File: config.mk
export PLATFORM = asap7
export DESIGN_NAME = keccak_block_padder
export DESIGN_NICKNAME = d
export VERILOG_FILES = /design/src/rtl/keccak_block_padder.sv
export SDC_FILE = /design/constraint.sdc
export NUM_CORES = 2
export LEC_CHECK = 0
export BUFFER_PORTS_ARGS = -buffer_cell BUFx2_ASAP7_75t_R
export CORE_MARGIN = 0.5
export CORE_UTILIZATION = 35
export CORNER = BC
export DETAILED_ROUTE_END_ITERATION = 8
export MAX_ROUTING_LAYER = M5
export PLACE_DENSITY = 0.67
export REMOVE_ABC_BUFFERS = 1
export SETUP_SLACK_MARGIN = 2.0
export SLEW_MARGIN = 10
export SYNTH_ARGS = -nofsm -noshare
export SYNTH_HDL_FRONTEND = slang
export SYNTH_SLANG_ARGS = --single-unit
File: constraint.sdc
# times in ps, capacitances in fF
create_clock -name clk -period 350 [get_ports clk]
set_input_delay 52.5 -clock clk [delete_from_list [all_inputs] [get_ports clk]]
set_output_delay 52.5 -clock clk [all_outputs]
set_load 2 [all_outputs]
File: src/rtl/keccak_block_padder.sv
// Keccak sponge absorb-block builder: packs a W-bit word stream into rate-sized blocks,
// applies the domain suffix and pad10*1 on the final block, and emits an extra pad-only block when needed.
module keccak_block_padder #(
  parameter int unsigned W        = 64,
  parameter int unsigned RATE_MAX = 1344
) (
  input  logic                    clk,
  input  logic                    rst_n,
  input  logic [1:0]              mode,
  input  logic                    in_valid,
  output logic                    in_ready,
  input  logic [W-1:0]            in_data,
  input  logic [$clog2(W/8):0]    in_bytes,
  input  logic                    in_last,
  output logic                    out_valid,
  input  logic                    out_ready,
  output logic [RATE_MAX-1:0]     out_block,
  output logic                    out_last
);

  localparam int unsigned BW  = W / 8;
  localparam int unsigned NB  = RATE_MAX / 8;
  localparam int unsigned PW  = $clog2(NB + 1);
  localparam int unsigned IBW = $clog2(BW) + 1;

  typedef enum logic [1:0] {FILL, EMIT, EMIT_PAD} state_e;

  function automatic logic [PW-1:0] rate_bytes_of(input logic [1:0] m);
    case (m)
      2'd0:       return PW'(168);
      2'd1, 2'd2: return PW'(136);
      default:    return PW'(72);
    endcase
  endfunction

  function automatic logic [7:0] sfx_of(input logic [1:0] m);
    return m[1] ? 8'h06 : 8'h1F;
  endfunction

  state_e              state_q, state_d;
  logic [RATE_MAX-1:0] buf_q, buf_d;
  logic [PW-1:0]       count_q, count_d;
  logic [1:0]          mode_q, mode_d;
  logic                out_valid_q, out_valid_d;
  logic                out_last_q, out_last_d;

  logic [1:0]          mode_eff;
  logic [PW-1:0]       rb, rw, rb_q, pos, count_inc;
  logic [7:0]          sfx, sfx_q;
  logic [IBW-1:0]      nb;
  logic [W-1:0]        masked;
  logic [RATE_MAX-1:0] placed;
  int unsigned         shamt;

  always_comb begin
    state_d     = state_q;
    buf_d       = buf_q;
    count_d     = count_q;
    mode_d      = mode_q;
    out_valid_d = out_valid_q;
    out_last_d  = out_last_q;

    in_ready  = rst_n && (state_q == FILL);
    // the live mode input only matters on the first word of a block-fill
    mode_eff  = (count_q == '0) ? mode : mode_q;
    rb        = rate_bytes_of(mode_eff);
    rw        = rb / PW'(BW);
    sfx       = sfx_of(mode_eff);
    rb_q      = rate_bytes_of(mode_q);
    sfx_q     = sfx_of(mode_q);
    count_inc = count_q + PW'(1);

    nb = (in_bytes > IBW'(BW)) ? IBW'(BW) : in_bytes;
    masked = '0;
    for (int unsigned j = 0; j < BW; j++) begin
      if (!in_last || (IBW'(j) < nb)) masked[8*j +: 8] = in_data[8*j +: 8];
    end
    pos    = count_q * PW'(BW) + PW'(nb);
    shamt  = 32'(count_q) * W;
    placed = RATE_MAX'(masked) << shamt;

    case (state_q)
      FILL: begin
        if (in_valid && in_ready) begin
          mode_d = mode_eff;
          buf_d  = buf_q | placed;
          if (!in_last) begin
            count_d = count_inc;
            if (count_inc == rw) begin
              out_valid_d = 1'b1;
              out_last_d  = 1'b0;
              state_d     = EMIT;
            end
          end else if (pos == rb) begin
            // message ends exactly on the boundary; count stays non-zero so mode_q is kept
            count_d     = count_inc;
            out_valid_d = 1'b1;
            out_last_d  = 1'b0;
            state_d     = EMIT_PAD;
          end else begin
            for (int unsigned b = 0; b < NB; b++) begin
              if (PW'(b) == pos)            buf_d[8*b +: 8] = buf_d[8*b +: 8] ^ sfx;
              if (PW'(b) == rb - PW'(1))    buf_d[8*b +: 8] = buf_d[8*b +: 8] ^ 8'h80;
            end
            out_valid_d = 1'b1;
            out_last_d  = 1'b1;
            state_d     = EMIT;
          end
        end
      end
      EMIT: begin
        if (out_ready) begin
          buf_d       = '0;
          count_d     = '0;
          out_valid_d = 1'b0;
          out_last_d  = 1'b0;
          state_d     = FILL;
        end
      end
      EMIT_PAD: begin
        if (out_ready) begin
          buf_d       = '0;
          buf_d[7:0]  = sfx_q;
          for (int unsigned b = 0; b < NB; b++) begin
            if (PW'(b) == rb_q - PW'(1)) buf_d[8*b +: 8] = buf_d[8*b +: 8] ^ 8'h80;
          end
          count_d     = '0;
          out_valid_d = 1'b1;
          out_last_d  = 1'b1;
          state_d     = EMIT;
        end
      end
      default: state_d = FILL;
    endcase
  end

  always_ff @(posedge clk or negedge rst_n) begin
    if (!rst_n) begin
      state_q     <= FILL;
      buf_q       <= '0;
      count_q     <= '0;
      mode_q      <= '0;
      out_valid_q <= 1'b0;
      out_last_q  <= 1'b0;
    end else begin
      state_q     <= state_d;
      buf_q       <= buf_d;
      count_q     <= count_d;
      mode_q      <= mode_d;
      out_valid_q <= out_valid_d;
      out_last_q  <= out_last_d;
    end
  end

  assign out_block = buf_q;
  assign out_valid = out_valid_q;
  assign out_last  = out_last_q;

endmodule
* Word-level counts from Yosys, hierarchy flattened
Cells that the tools add are included.
W data, S select, Z words.
** Storage, ports and cells
- Logic and storage cells :: 2120
- Output and inout port bits :: 1347
- Input bits :: 75
- Bits in registers :: 1358
** Cells by class
- $lt $le $gt $ge :: 9
- Bitwise operators :: 338
- Shift operators :: 1
- Add/subtract/negate cells :: 4
- Reduce and logical (&&, ||, !) cells :: 28
- Muxes and demuxes :: 1219
- Eq/ne operators :: 515
** Operators with widths (count)
- $mux W8 :: 1188
- $mux W1344 :: 5
- $pmux W1344 S3 :: 1
- $eq A7 B8 Y1 const A :: 192
- $or A1344 B1344 Y1344 :: 1
- $shl A64 B14 Y1344 :: 1
- $xor A8 B5 Y8 :: 168
- $eq A8 B8 Y1 const A :: 120
- $eq A6 B8 Y1 const A :: 96
- $eq A5 B8 Y1 const A :: 48
- $eq A4 B8 Y1 const A :: 24
- $not A1 Y1 :: 168
- $eq A3 B8 Y1 const A :: 12
- $eq A2 B8 Y1 const A :: 6
- $pmux W8 S2 :: 3
- $logic_not A8 Y1 :: 4
- $eq A1 B8 Y1 const A :: 3
- $lt A3 B4 Y1 const A :: 4
- $sub A8 B1 Y8 const B :: 2
- $mux W2 :: 7
- $reduce_and A4 Y1 :: 3
- $mux W5 :: 2
- $mux W1 :: 9
- $add A8 B1 Y8 const B :: 1
- other kinds (24) :: 46

* Longest topological paths before layout
- Word-level depth :: 19
- Gate-level depth with buffers :: 11
- Depth with buffers taken out :: 7

* Least setup slack after synthesis
OpenSTA, ideal clock, no wires.
- Path kind :: reg-to-reg
- From :: reg count_q[0]
- To :: reg buf_q[1104], in the netlist out_block[1104]
- Path buffers :: 3
- Arrival time :: 258.6 ps
- Data required time :: 335.2 ps
- Stages on the path, launching flop included :: 10
- Setup slack :: 76.5 ps
- Library setup time :: 14.8 ps
- Period minus slack after synthesis :: 273.5 ps
- Path through :: DFFASRHQNx1 BUFx6f OR3x1 OR4x1 AOI22x1 BUFx6f BUFx12f AND4x2 AO21x1 AO32x2
** On the way
- Cells in the longest elaborated chain, start to end :: 14
** Ends and longest elaborated chain
- start: declaration :: RTL line 42 : logic [PW-1:0] count_q, count_d;
- start signal: assignment :: RTL line 148 : count_q <= count_d;
- parallel branches: the longest is 11 deep, another holds $shl A64 B14 Y1344
- $mux W1344 (*) :: RTL line 87 : if (!in_last) begin
- $mux W1344 (*) :: RTL line 84 : if (in_valid && in_ready) begin
- $pmux W1344 S3 (*) :: RTL line 82 : case (state_q)
- end signal: assignment :: RTL line 147 : buf_q <= buf_d;
- end: declaration :: RTL line 41 : logic [RATE_MAX-1:0] buf_q, buf_d;
Mark *: on every way between the ends. The select of a mux whose other input is x is not followed.
A chain may end at the register's enable or synchronous reset.

* Worst setup path after layout
- From :: reg state_q[0]
- To :: reg buf_q[544], in the netlist out_block[544]
** On the way
- Cells in the longest elaborated chain, start to end :: 5
** Ends and longest elaborated chain
- start: declaration :: RTL line 40 : state_e state_q, state_d;
- start signal: assignment :: RTL line 146 : state_q <= state_d;
- $logic_not A2 Y1 :: RTL line 63, 82
- $logic_and A1 B1 Y1 :: RTL line 63 : in_ready = rst_n && (state_q == FILL);
- $logic_and A1 B1 Y1 :: RTL line 84
- $ne A2 B1 Y1 (no source line)
- $reduce_and A4 Y1 (no source line)
Parallel ways exist; a longest one is shown, timed or not.

==> results.md <==
* Required @ worst endpoint at 435 ps
* Wire per inst at 4.151 um
* Detailed-route via count at 95514
* Minimum clock period at 354.1 ps
* Fin nets at 9814
* Cell area after layout at 1246 um^2
* Most frequent cells in the layout: BUFx2, AO32x1, INVx1
* Gr ovfl total at 0
* Io pins at 1422
* Measured slew at the worst slew-check pin at 305.8 ps
* N_diodes at 0
* Detailed-routing iteration count for the pre-antenna-repair pass at 7
* Critical path origin: state_q[0]$_DFFE_PN0P_
* Commonest non-fill, non-tap cell in the layout: BUFx2
* Unique masters post-synth at 51
* Final antenna-violating net count at 0
* Sequential cell area fraction in the yosys report at 49.58%
* FP Rows at between 200 and 250
* Top FF cell, synth: DFFASRHQNx1
* Critical path endpoint category: flip-flop
* Worst r2r src: state_q[0]$_DFFE_PN0P_
* Fmax at around 2800 MHz
* H-tree depth at 3
* Setup Total Neg Slack at -14.42 ps
* Number of synthesized register bits at 1358
* Final hold violations at 0
* Max_slew headroom at 4.452%
* Warnings from Yosys at 1
* Worst Skew at 11.00 ps
* Worst-Skew Late Latency at 96 ps
* TritonCTS clock tree: done
* Tot GR Track Use at 20.81%
* Period utilization at 101.2%
* CP Max Fanout at between 100 and 150
* Cell area power density at 10480 nW/um^2
* Failing checks: negative setup slack
* Clock transition at path regs at 19 ps
* Core box area at 2951 um^2
* DR vias/cell at 9.186
* GPL Wtd Cong at between 0.6 and 0.7
* Crit Path Category: reg2reg
* RSZ-0062 raised after global routing: no
* # DRC at 0
* Synthesized netlist cell count at around 7200
* Mean post-synth cell area at 0.1434 um^2
* Port Buffers at around 1400
* Layout cell share with drive strength beyond 1 at 26.83%
* Die ar. at 3076 um^2
* Final WL at 43.16 mm
* Max Root-Sink Buffers at 4
* Layout area overhead at 20.01%
* Final WS setup at -4.068 ps
* Initial Util at 35.18%
* Max Slew Vio Count at 0
* Status: complete, but fails checks
* 1st-iter DRT viols at 3488
* CTS Root Cell: BUFx16f
* Min-delay worst type: in2reg
* First-pass GRT wire length at between 50 and 60 mm
* Max Cap Viol at 0
* Worst VDD drop at 9.939 mV
* Synth Cell Area at about 1000 um^2
* Cts bufs inserted at 79
* Final setup viols at 9
* Die Wd at ~55 um
* CTS Sinks at 1358
* Setup crit start kind: flip-flop
* DP HPWL at 31.01 mm
* Arrival time at the worst endpoint at 439 ps
* Final hold slack at 16.54 ps
* Placed instance area at 1194 um^2
* Pin count of the biggest net entering global routing at 135
* Total chip power at ~13 mW
* Die Y at 55.47 um
* FFs w/ async S/R, synth at 100.0%
* Hold Startpoint: in_data[49]
* Vias in the first global route at 80031
* P_leak at approximately 630 nW
## worst max-delay path: stages, from the launching register on
cell	delay, ps
DFFASRHQNx1	45
BUFx3	23
AND3x4	27
BUFx6f	23
BUFx6f	45
AO32x1	54
## cell type report
class	instances	area, um^2
Clock buffer	109	38.62
Tap cell	605	17.64
Multi-Input combinational cell	3768	408.8
Timing Repair Buffer	1800	142.1
Sequential cell	1358	514.8
Fill cell	13831	1705
Inverter	1374	60.13
Clock inverter	26	4.505
Tie cell	1358	59.40
## where the power goes
group	internal, mW	switching, mW
logic	1.02	2.94
clock network	3.34	2.27
registers	3.39	0.0920
total	7.75	5.31
## timing repair
item,in CTS,in global routing
setup endpoints to repair,1,26
resized for setup,3,1
hold endpoints to repair,304,0
cloned,3,0
hold buffers,92,0
setup buffers,1,4
## cells in the mapped netlist, types with 6 or more instances
master	count	share of area, %
AND5x1	8	0.090
AO31x2	6	0.13
AOI21x1	47	0.53
XNOR2x2	20	0.31
NOR2x1	258	2.2
AO21x1	235	2.0
AO211x2	6	0.13
BUFx3	34	0.29
AO33x2	21	0.29
INVx1	1373	5.8
AO32x1	1513	17
BUFx4f	7	0.079
AOI211x1	6	0.10
DFFASRHQNx1	1358	50
OA211x2	13	0.15
OR3x1	59	0.50
OA21x2	303	3.0
AOI22x1	18	0.25
BUFx6f	11	0.15
OR2x2	15	0.13
BUFx2	682	4.8
AND2x2	239	2.0
OAI22x1	100	1.4
AND4x1	39	0.38
AND3x4	6	0.12
OAI21x1	237	2.7
AO22x1	62	0.78
NAND2x1	159	1.3
XOR2x2	30	0.46
AND3x1	331	2.8
## per-stage QoR
step | utilization [%] | setup slack (ps) | cells
floorplan | - | -9462 | 7858
global placement | 40.44 | 15.37 | 10158
detailed placement | 40.45 | 13.88 | 10159
CTS | 42.16 | 3.649 | 10390
global route | 42.22 | 2.077 | 10398
finish | 42.22 | -4.068 | 10398
## sequential cells by signal (all words and copies together) (netlist names)
name	flops
out_last	1
state_q	2
out_valid	1
out_block	1344
count_q	8
mode_q	2
## path summary, 6_finish.rpt
path,endpoint,slack (ps),cells after the start
min in group asynchronous,out_block[543]$_DFFE_PN0P_,18,4
worst min register to register,out_block[117]$_DFFE_PN0P_,39,1
worst min-delay path,out_block[945]$_DFFE_PN0P_,17,5
max in group asynchronous,out_block[200]$_DFFE_PN0P_,126,6
worst max-delay path,out_block[544]$_DFFE_PN0P_,-4,5
worst max register to register,out_block[544]$_DFFE_PN0P_,-4,5
## cell families (layout without fill, tap and decap cells)
group / after synthesis / count (layout) / share of synthesized area (%)
flops: 1358 / 1358 / 49.58
xor+xnor: 50 / 50 / 0.7724
buf+inv: 2111 / 3309 / 11.15
compound gates: 2585 / 2585 / 28.70
other cells: 1 / 1358 / 0.004213
simple gates: 1133 / 1133 / 9.796
## per-layer routing
layer	vias up	wire, um	track usage (%)
M4	1507	8274	7.962
M7	-	0	-
M1	29729	-	-
M5	0	2062	4.274
M2	52338	12300	34.25
M3	11940	20530	32.15
M6	0	0	-
Note: power is estimated with default switching activity, not from simulation.
